**src/rtl/multi_rate_blink_ctrl.sv**
```systemverilog
// Multi-rate LED blink controller: prescaled timebase, 3-bit rate divider,
// config latched on rate ticks, OFF/SOLID/BLINK/CHASE pattern decode.
module multi_rate_blink_ctrl #(
  parameter int NUM_LEDS = 4,
  parameter int COUNT    = 12500000,
  localparam int SEL_W   = ($clog2(NUM_LEDS) < 1) ? 1 : $clog2(NUM_LEDS)
) (
  input  logic                i_Clk,
  input  logic                i_Rst_L,
  input  logic                i_Enable,
  input  logic [SEL_W-1:0]    i_Sel,
  input  logic [1:0]          i_Mode,
  input  logic [1:0]          i_Rate,
  output logic [NUM_LEDS-1:0] o_LED,
  output logic                o_Tick
);

  localparam int CNT_W = ($clog2(COUNT) < 1) ? 1 : $clog2(COUNT);

  localparam logic [1:0] MODE_OFF   = 2'b00;
  localparam logic [1:0] MODE_SOLID = 2'b01;
  localparam logic [1:0] MODE_BLINK = 2'b10;
  localparam logic [1:0] MODE_CHASE = 2'b11;

  logic [CNT_W-1:0] count_q, count_d;
  logic [2:0]       div_q, div_d;
  logic             phase_q, phase_d;
  logic [SEL_W-1:0] pos_q, pos_d;
  logic [1:0]       mode_q, mode_d;
  logic [SEL_W-1:0] sel_q, sel_d;
  logic [1:0]       rate_q, rate_d;
  logic             tick_q, tick_d;

  logic             base_tick;
  logic             rate_tick;
  logic [2:0]       rate_mask;
  logic [NUM_LEDS-1:0] sel_hot;
  logic [NUM_LEDS-1:0] pos_hot;

  always_comb begin
    unique case (rate_q)
      2'd0:    rate_mask = 3'b000;
      2'd1:    rate_mask = 3'b001;
      2'd2:    rate_mask = 3'b011;
      default: rate_mask = 3'b111;
    endcase
    base_tick = i_Enable && (count_q == CNT_W'(COUNT - 1));
    rate_tick = base_tick && ((div_q & rate_mask) == rate_mask);
  end

  always_comb begin
    count_d = count_q;
    div_d   = div_q;
    phase_d = phase_q;
    pos_d   = pos_q;
    mode_d  = mode_q;
    sel_d   = sel_q;
    rate_d  = rate_q;
    tick_d  = rate_tick;
    if (i_Enable) begin
      count_d = base_tick ? '0 : count_q + CNT_W'(1);
    end
    if (base_tick) begin
      div_d = div_q + 3'd1;
    end
    if (rate_tick) begin
      mode_d  = i_Mode;
      sel_d   = i_Sel;
      rate_d  = i_Rate;
      phase_d = ~phase_q;
      pos_d   = '0;
      if (mode_q == MODE_CHASE && i_Mode == MODE_CHASE) begin
        pos_d = (pos_q == SEL_W'(NUM_LEDS - 1)) ? '0 : pos_q + SEL_W'(1);
      end
    end
  end

  always_ff @(posedge i_Clk or negedge i_Rst_L) begin
    if (!i_Rst_L) begin
      count_q <= '0;
      div_q   <= '0;
      phase_q <= 1'b0;
      pos_q   <= '0;
      mode_q  <= MODE_OFF;
      sel_q   <= '0;
      rate_q  <= '0;
      tick_q  <= 1'b0;
    end else begin
      count_q <= count_d;
      div_q   <= div_d;
      phase_q <= phase_d;
      pos_q   <= pos_d;
      mode_q  <= mode_d;
      sel_q   <= sel_d;
      rate_q  <= rate_d;
      tick_q  <= tick_d;
    end
  end

  // Shifting past the top bit yields zero, which blanks out-of-range selects.
  always_comb begin
    sel_hot = NUM_LEDS'(1) << sel_q;
    pos_hot = NUM_LEDS'(1) << pos_q;
    o_LED   = '0;
    unique case (mode_q)
      MODE_OFF:   o_LED = '0;
      MODE_SOLID: o_LED = sel_hot;
      MODE_BLINK: o_LED = phase_q ? sel_hot : '0;
      default:    o_LED = pos_hot;
    endcase
  end

  assign o_Tick = tick_q & i_Enable;

endmodule
```
**config.mk**
```make
export PLATFORM = ihp-sg13g2
export DESIGN_NAME = multi_rate_blink_ctrl
export DESIGN_NICKNAME = d
export VERILOG_FILES = /design/src/rtl/multi_rate_blink_ctrl.sv
export SDC_FILE = /design/constraint.sdc
export NUM_CORES = 1
export LEC_CHECK = 0
export BUFFER_PORTS_ARGS = -buffer_cell sg13g2_buf_1
export CORE_MARGIN = 20
export CORE_UTILIZATION = 35
export DETAILED_ROUTE_END_ITERATION = 8
export GPL_TIMING_DRIVEN = 0
export SYNTH_ARGS = -nofsm -noshare
export SYNTH_HDL_FRONTEND = slang
export SYNTH_SLANG_ARGS = --single-unit
```
**constraint.sdc**
```tcl
create_clock -name i_Clk -period 4.2 [get_ports i_Clk]
set_clock_uncertainty 0.2 [all_clocks]
set_input_delay 0.84 -clock i_Clk [delete_from_list [all_inputs] [get_ports i_Clk]]
set_output_delay 0.84 -clock i_Clk [all_outputs]
set_load 0.01 [all_outputs]
```
* Word level (Yosys, flattened, before mapping)
Cells that the tools add are included.
** Word-level totals
- Register bits after elaboration :: 37
- Input bits :: 9
** Operators by class
- $add $sub $neg :: 3
- Equality and inequality tests :: 9
- Shifts and indexed selects :: 2
- Muxes and demuxes :: 6
- Bitwise logic cells :: 3
- Reduce and logical (&&, ||, !) cells :: 5
** Operator list (count)
- $add A24 B1 Y24 const B :: 1
- $eq A24 B24 Y1 const B :: 1
- $mux W24 :: 1
- $pmux W4 S3 :: 1
- $eq A2 B2 Y1 const B :: 5
- $pmux W3 S3 :: 1
- $shl A1 B2 Y4 const A :: 2
- $eq A2 B1 Y1 const B :: 2
- $logic_not A2 Y1 :: 2
- $mux W2 :: 2
- $mux W4 :: 1
- $add A3 B1 Y3 const B :: 1
- $and A3 B3 Y3 :: 1
- $eq A3 B3 Y1 :: 1
- $logic_and A1 B1 Y1 :: 3
- $add A2 B1 Y2 const B :: 1
- $and A1 B1 Y1 :: 1
- $not A1 Y1 :: 1

* Logic depth before layout (Yosys ltp)
- Depth in word-level cells :: 5
- Mapped depth :: 6

* Least setup slack after synthesis
No wires, ideal clock.
- Path kind :: input to register
- From :: input port i_Enable
- To :: register mode_q[0]
- Setup time :: 122 ps
- Arrival time :: 1720 ps
- Data required time :: 3878 ps
- Path slack :: 2158 ps
- Stages :: 6
- Cell sequence :: and4_1 -> nand3_1 -> nor4_2 -> nor2b_2 -> buf_8 -> mux2_1
** Between the ends
- Word-level cells in the longest chain between the ends :: 2
** Ends and longest elaborated chain
- from (decl) :: RTL line 10 : input logic i_Enable,
- $logic_and A1 B1 Y1 :: RTL line 47 : base_tick = i_Enable && (count_q == CNT_W'(COUNT - 1));
- $logic_and A1 B1 Y1 :: RTL line 48 : rate_tick = base_tick && ((div_q & rate_mask) == rate_mask);
- to (signal assigned) :: RTL line 93 : mode_q <= mode_d;
- to (decl) :: RTL line 29 : logic [1:0] mode_q, mode_d;
No other way between the ends.
A chain may end at the register's enable or synchronous reset.

* Final worst setup path
- From :: input port i_Enable
- To :: register count_q[20]
** Between the ends
- Word-level cells in the longest chain between the ends :: 2
** Ends and longest elaborated chain
- $logic_and A1 B1 Y1 :: RTL line 47
- $mux W24 :: RTL line 61 : count_d = base_tick ? '0 : count_q + CNT_W'(1);
- to (signal assigned) :: RTL line 89 : count_q <= count_d;
- to (decl) :: RTL line 25 : logic [CNT_W-1:0] count_q, count_d;
Parallel ways exist; a longest one is shown, timed or not.

==> impl_results.html <==
<table>
<tr><th>Metric</th><th>Value</th></tr>
<tr><th colspan="2">Timing</th></tr>
<tr><td>Crit share post-route</td><td>52.21%</td></tr>
<tr><td>Post-Route Setup TNS</td><td>0 ps</td></tr>
<tr><td>Transition time at the pin with the least slew margin</td><td>283.6 ps</td></tr>
<tr><td>Fin crit period</td><td>2193 ps</td></tr>
<tr><td>Fin. Hold Viols</td><td>0</td></tr>
<tr><td>Max-slew violation count</td><td>0</td></tr>
<tr><td>Worst slew margin relative to its limit</td><td>88.69%</td></tr>
<tr><td>Worst Hold Slack</td><td>74.00 ps</td></tr>
<tr><td>Max-fanout violation count</td><td>0</td></tr>
<tr><td>Setup repair after global routing missed its margin</td><td>no</td></tr>
<tr><td>Worst Slack Setup Final</td><td>2007 ps</td></tr>
<tr><td>Achievable clock frequency</td><td>456.0 MHz</td></tr>
<tr><td>Final setup vio count</td><td>0</td></tr>
<tr><th colspan="2">Synthesis</th></tr>
<tr><td>Area fraction of the dominant cell type after synthesis</td><td>56.03%</td></tr>
<tr><td>Distinct cells, synth</td><td>28</td></tr>
<tr><td>Cell Area, Synth</td><td>3235 um2</td></tr>
<tr><td>Sequential-to-total area share from yosys stat</td><td>56.03%</td></tr>
<tr><td>Commonest register cell after synthesis</td><td>sg13g2_dfrbpq_1</td></tr>
<tr><td>Count leader, synth</td><td>sg13g2_dfrbpq_1</td></tr>
<tr><td>Cell count after synthesis</td><td>165</td></tr>
<tr><td>Synth warn</td><td>1</td></tr>
<tr><td>Flops &amp; latches, synth</td><td>37</td></tr>
<tr><td>Post-synthesis cell type with the largest combined area</td><td>sg13g2_dfrbpq_1</td></tr>
<tr><td>Main area contributors after synthesis</td><td>sg13g2_dfrbpq_1 56%, sg13g2_xor2_1 6.7%, sg13g2_xnor2_1 5.4%, sg13g2_mux2_1 4.5%, sg13g2_nand4_1 4.0%</td></tr>
<tr><td>Top cells by instance count after synthesis</td><td>37 x sg13g2_dfrbpq_1, 16 x sg13g2_nor2_1, 15 x sg13g2_xor2_1</td></tr>
<tr><td>Syn nets</td><td>174</td></tr>
<tr><td>Mean post-synth cell area</td><td>19.61 um2</td></tr>
<tr><th colspan="2">Global routing</th></tr>
<tr><td>Number of global-route vias before repair</td><td>1278</td></tr>
<tr><td>Initial antenna violation count</td><td>0</td></tr>
<tr><td>Pin count of the biggest net entering global routing</td><td>9</td></tr>
<tr><td>GR Metal4 Demand/Resource</td><td>0%</td></tr>
<tr><td>Metal2 Use GR</td><td>10.16%</td></tr>
<tr><td>Global-route usage over all layers</td><td>3.838%</td></tr>
<tr><td>Residual overflow from global routing</td><td>0</td></tr>
<tr><td>Routing layer with the top usage in global route</td><td>Metal2</td></tr>
<tr><td>Metal3 Resource Use GR</td><td>5.734%</td></tr>
<tr><td>Wire length of the first global-routing pass</td><td>7.567 mm</td></tr>
<tr><th colspan="2">Placement</th></tr>
<tr><td>Instance count after placement with tap cells included</td><td>186</td></tr>
<tr><td>Post-detailed-placement cell area</td><td>3387 um2</td></tr>
<tr><td>Quantity of I/O buffers inserted on ports</td><td>13</td></tr>
<tr><td>Worst slack at placement</td><td>1758 ps</td></tr>
<tr><td>Gpl congestion</td><td>0.4531</td></tr>
<tr><td>Dpl hpwl</td><td>3.385 mm</td></tr>
<tr><th colspan="2">Detailed routing</th></tr>
<tr><td>Routed Metal2 length</td><td>2.564 mm</td></tr>
<tr><td>Routed length on Metal3</td><td>1.926 mm</td></tr>
<tr><td>Drt drc</td><td>0</td></tr>
<tr><td>Count of vias placed by the detailed router</td><td>1203</td></tr>
<tr><td>Detailed Route Iter0 Violations</td><td>45</td></tr>
<tr><td>Routed Metal4 length</td><td>49 um</td></tr>
<tr><td>Vias per Instance</td><td>6.076</td></tr>
<tr><td>DR pass1 iterations</td><td>4</td></tr>
<tr><td>Detailed-route wire length per cell</td><td>22.93 um</td></tr>
<tr><td>Total Routed Length</td><td>4.540 mm</td></tr>
<tr><td>Antenna viol nets, final</td><td>0</td></tr>
<tr><th colspan="2">Floorplan</th></tr>
<tr><td>Number of standard-cell rows in the floorplan</td><td>24</td></tr>
<tr><td>Die width</td><td>136.1 um</td></tr>
<tr><td>Area of the die</td><td>18530 um2</td></tr>
<tr><td>Core box area</td><td>8666 um2</td></tr>
<tr><td>Die height</td><td>136.1 um</td></tr>
<tr><td>Boundary Pins</td><td>14</td></tr>
<tr><td>Tap cells</td><td>0</td></tr>
<tr><td>Starting density of the core</td><td>37.33%</td></tr>
<tr><th colspan="2">Power</th></tr>
<tr><td>Peak supply drop</td><td>2.534 mV</td></tr>
<tr><td>Total Power</td><td>728.9 uW</td></tr>
<tr><td>Leak</td><td>332.8 nW</td></tr>
<tr><td>Pwr Density</td><td>206.2 nW/um2</td></tr>
<tr><th colspan="2">Finish</th></tr>
<tr><td>Fillcell total</td><td>535</td></tr>
<tr><td>Sequential Area</td><td>1813 um2</td></tr>
<tr><td>Cell area after layout</td><td>3534 um2</td></tr>
<tr><td># nets final</td><td>206</td></tr>
<tr><td>Area delta synth-&gt;final</td><td>9.254%</td></tr>
<tr><td>Final instance count without filler cells</td><td>198</td></tr>
<tr><td>Layout cell share with drive strength beyond 1</td><td>8.586%</td></tr>
<tr><td>Area occupied by multi-input gates</td><td>1346 um2</td></tr>
<tr><td>Utilization after layout</td><td>40.79%</td></tr>
<tr><td>Antenna diodes</td><td>0</td></tr>
<tr><th colspan="2">Worst setup path</th></tr>
<tr><td>Cell Chain, Critical Path</td><td>buf_1, nand4_1, nor3_1, buf_2, buf_1, nand4_1, xor2_1, nor2_1</td></tr>
<tr><td>Required time at the endpoint of the critical path</td><td>4110 ps</td></tr>
<tr><td>Nature of the critical path endpoint</td><td>register</td></tr>
<tr><td>Critical path data arrival time</td><td>2100 ps</td></tr>
<tr><td>Stages on the worst setup path</td><td>8</td></tr>
<tr><td>Worst R2R Path Depth</td><td>7</td></tr>
<tr><td>Buffers &amp; Inverters on Critical Path</td><td>3</td></tr>
<tr><td>CP top delay family</td><td>simple AND/OR/NAND/NOR gates</td></tr>
<tr><td>Crit Path Max Fanout</td><td>8</td></tr>
<tr><td>Worst path slowest cell</td><td>sg13g2_nand4_1</td></tr>
<tr><td>Worst Setup Start Kind</td><td>input pin</td></tr>
<tr><td>Largest stage delay on the critical path</td><td>280 ps</td></tr>
<tr><td>Category of the most critical setup path</td><td>input pin to register</td></tr>
<tr><th colspan="2">Clock network</th></tr>
<tr><td>Buffer cell driving the clock tree root</td><td>sg13g2_buf_4</td></tr>
<tr><td>Hold Buf Count CTS</td><td>0</td></tr>
<tr><td>Register clock-pin slew on the reported worst setup and hold paths</td><td>40 ps</td></tr>
<tr><td>Clock tree buffer depth</td><td>2</td></tr>
<tr><td>Postcts setup bufs</td><td>0</td></tr>
<tr><td>TritonCTS clock tree</td><td>done</td></tr>
<tr><td>Clk sink count</td><td>37</td></tr>
<tr><td>Clock insertion delay at the later pin of the skew report</td><td>230 ps</td></tr>
<tr><td>H-tree depth</td><td>3</td></tr>
<tr><td>Post-cts sizing count</td><td>0</td></tr>
<tr><td>Num CTS Buffers</td><td>9</td></tr>
<tr><th colspan="2">Min path</th></tr>
<tr><td>WHS Path Cells</td><td>1</td></tr>
<tr><td>Path category of the worst min-delay check</td><td>register to register</td></tr>
<tr><th colspan="2">Status</th></tr>
<tr><td>Run status</td><td>completed</td></tr>
<tr><th colspan="2">Run</th></tr>
<tr><td># Max-Cap Violations</td><td>0</td></tr>
</table>
worst register-to-register path, stage by stage, from the launching register on:
cell and delay (ps):
sg13g2_dfrbpq_1 230, sg13g2_nand4_1 270, sg13g2_nor3_1 220, sg13g2_buf_2 140, sg13g2_buf_1 160, sg13g2_nand4_1 160, sg13g2_xor2_1 130, sg13g2_nor2_1 60
path summary, 6_finish.rpt:
check	start	endpoint	slack, ps
max	i_Enable	count_q[20]	2010
min	phase_q	phase_q	70
max reg2reg	count_q[0]	count_q[20]	2510
min reg2reg	phase_q	phase_q	70
max in group asynchronous	i_Rst_L	sel_q[0]	2720
min in group asynchronous	i_Rst_L	count_q[23]	750
per-layer routing:
metal | up-vias | part of all wire, %
Metal1 | 662 | -
Metal4 | 0 | 1.1
Metal3 | 10 | 42
Metal5 | - | 0
Metal2 | 531 | 56
final cells by class:
| type | count | area share [%] |
|---|---|---|
| clock inverters | 3 | 0.4620 |
| multi-input cells | 120 | 38.09 |
| clock buffers | 9 | 3.696 |
| plain buffers | 4 | 1.540 |
| flip-flops and latches | 37 | 51.28 |
| repair buffers | 21 | 4.312 |
| inverters | 4 | 0.6160 |
cell families (layout without fill, tap and decap cells):
logic type,Yosys count,count (layout),synth area share (%)
and+or+nand+nor,77,77,22.77
DFF,37,37,56.03
xor gates and xnor gates,27,27,12.11
AOI/OAI and AO/OA,8,8,2.243
muxes,8,8,4.487
buffers and inverters,8,41,2.356
power by group:
group	internal [mW]	switching [mW]	total (mW)
Clock	0.0805	0.0793	0.160
Combinational	0.0170	0.0142	0.0312
Sequential	0.517	0.0208	0.538
sequential cells by signal, indices dropped and copies added, names as in the netlist:
register  flops
rate_q        2
count_q      24
div_q         3
tick_q        1
phase_q       1
mode_q        2
pos_q         2
sel_q         2
cell usage in the layout (no fill, tap or decap), drive strengths merged:
master   n
and2     4
and4     2
buf     34
dfrbpq  37
inv      7
mux2     8
nand2   12
nand2b   3
nand3   11
nand3b   1
nand4   12
nor2    17
nor2b    5
nor3     2
nor4     5
o21ai    8
or2      1
or3      1
or4      1
xnor2   12
xor2    15
(Power assumes the default switching activity.)
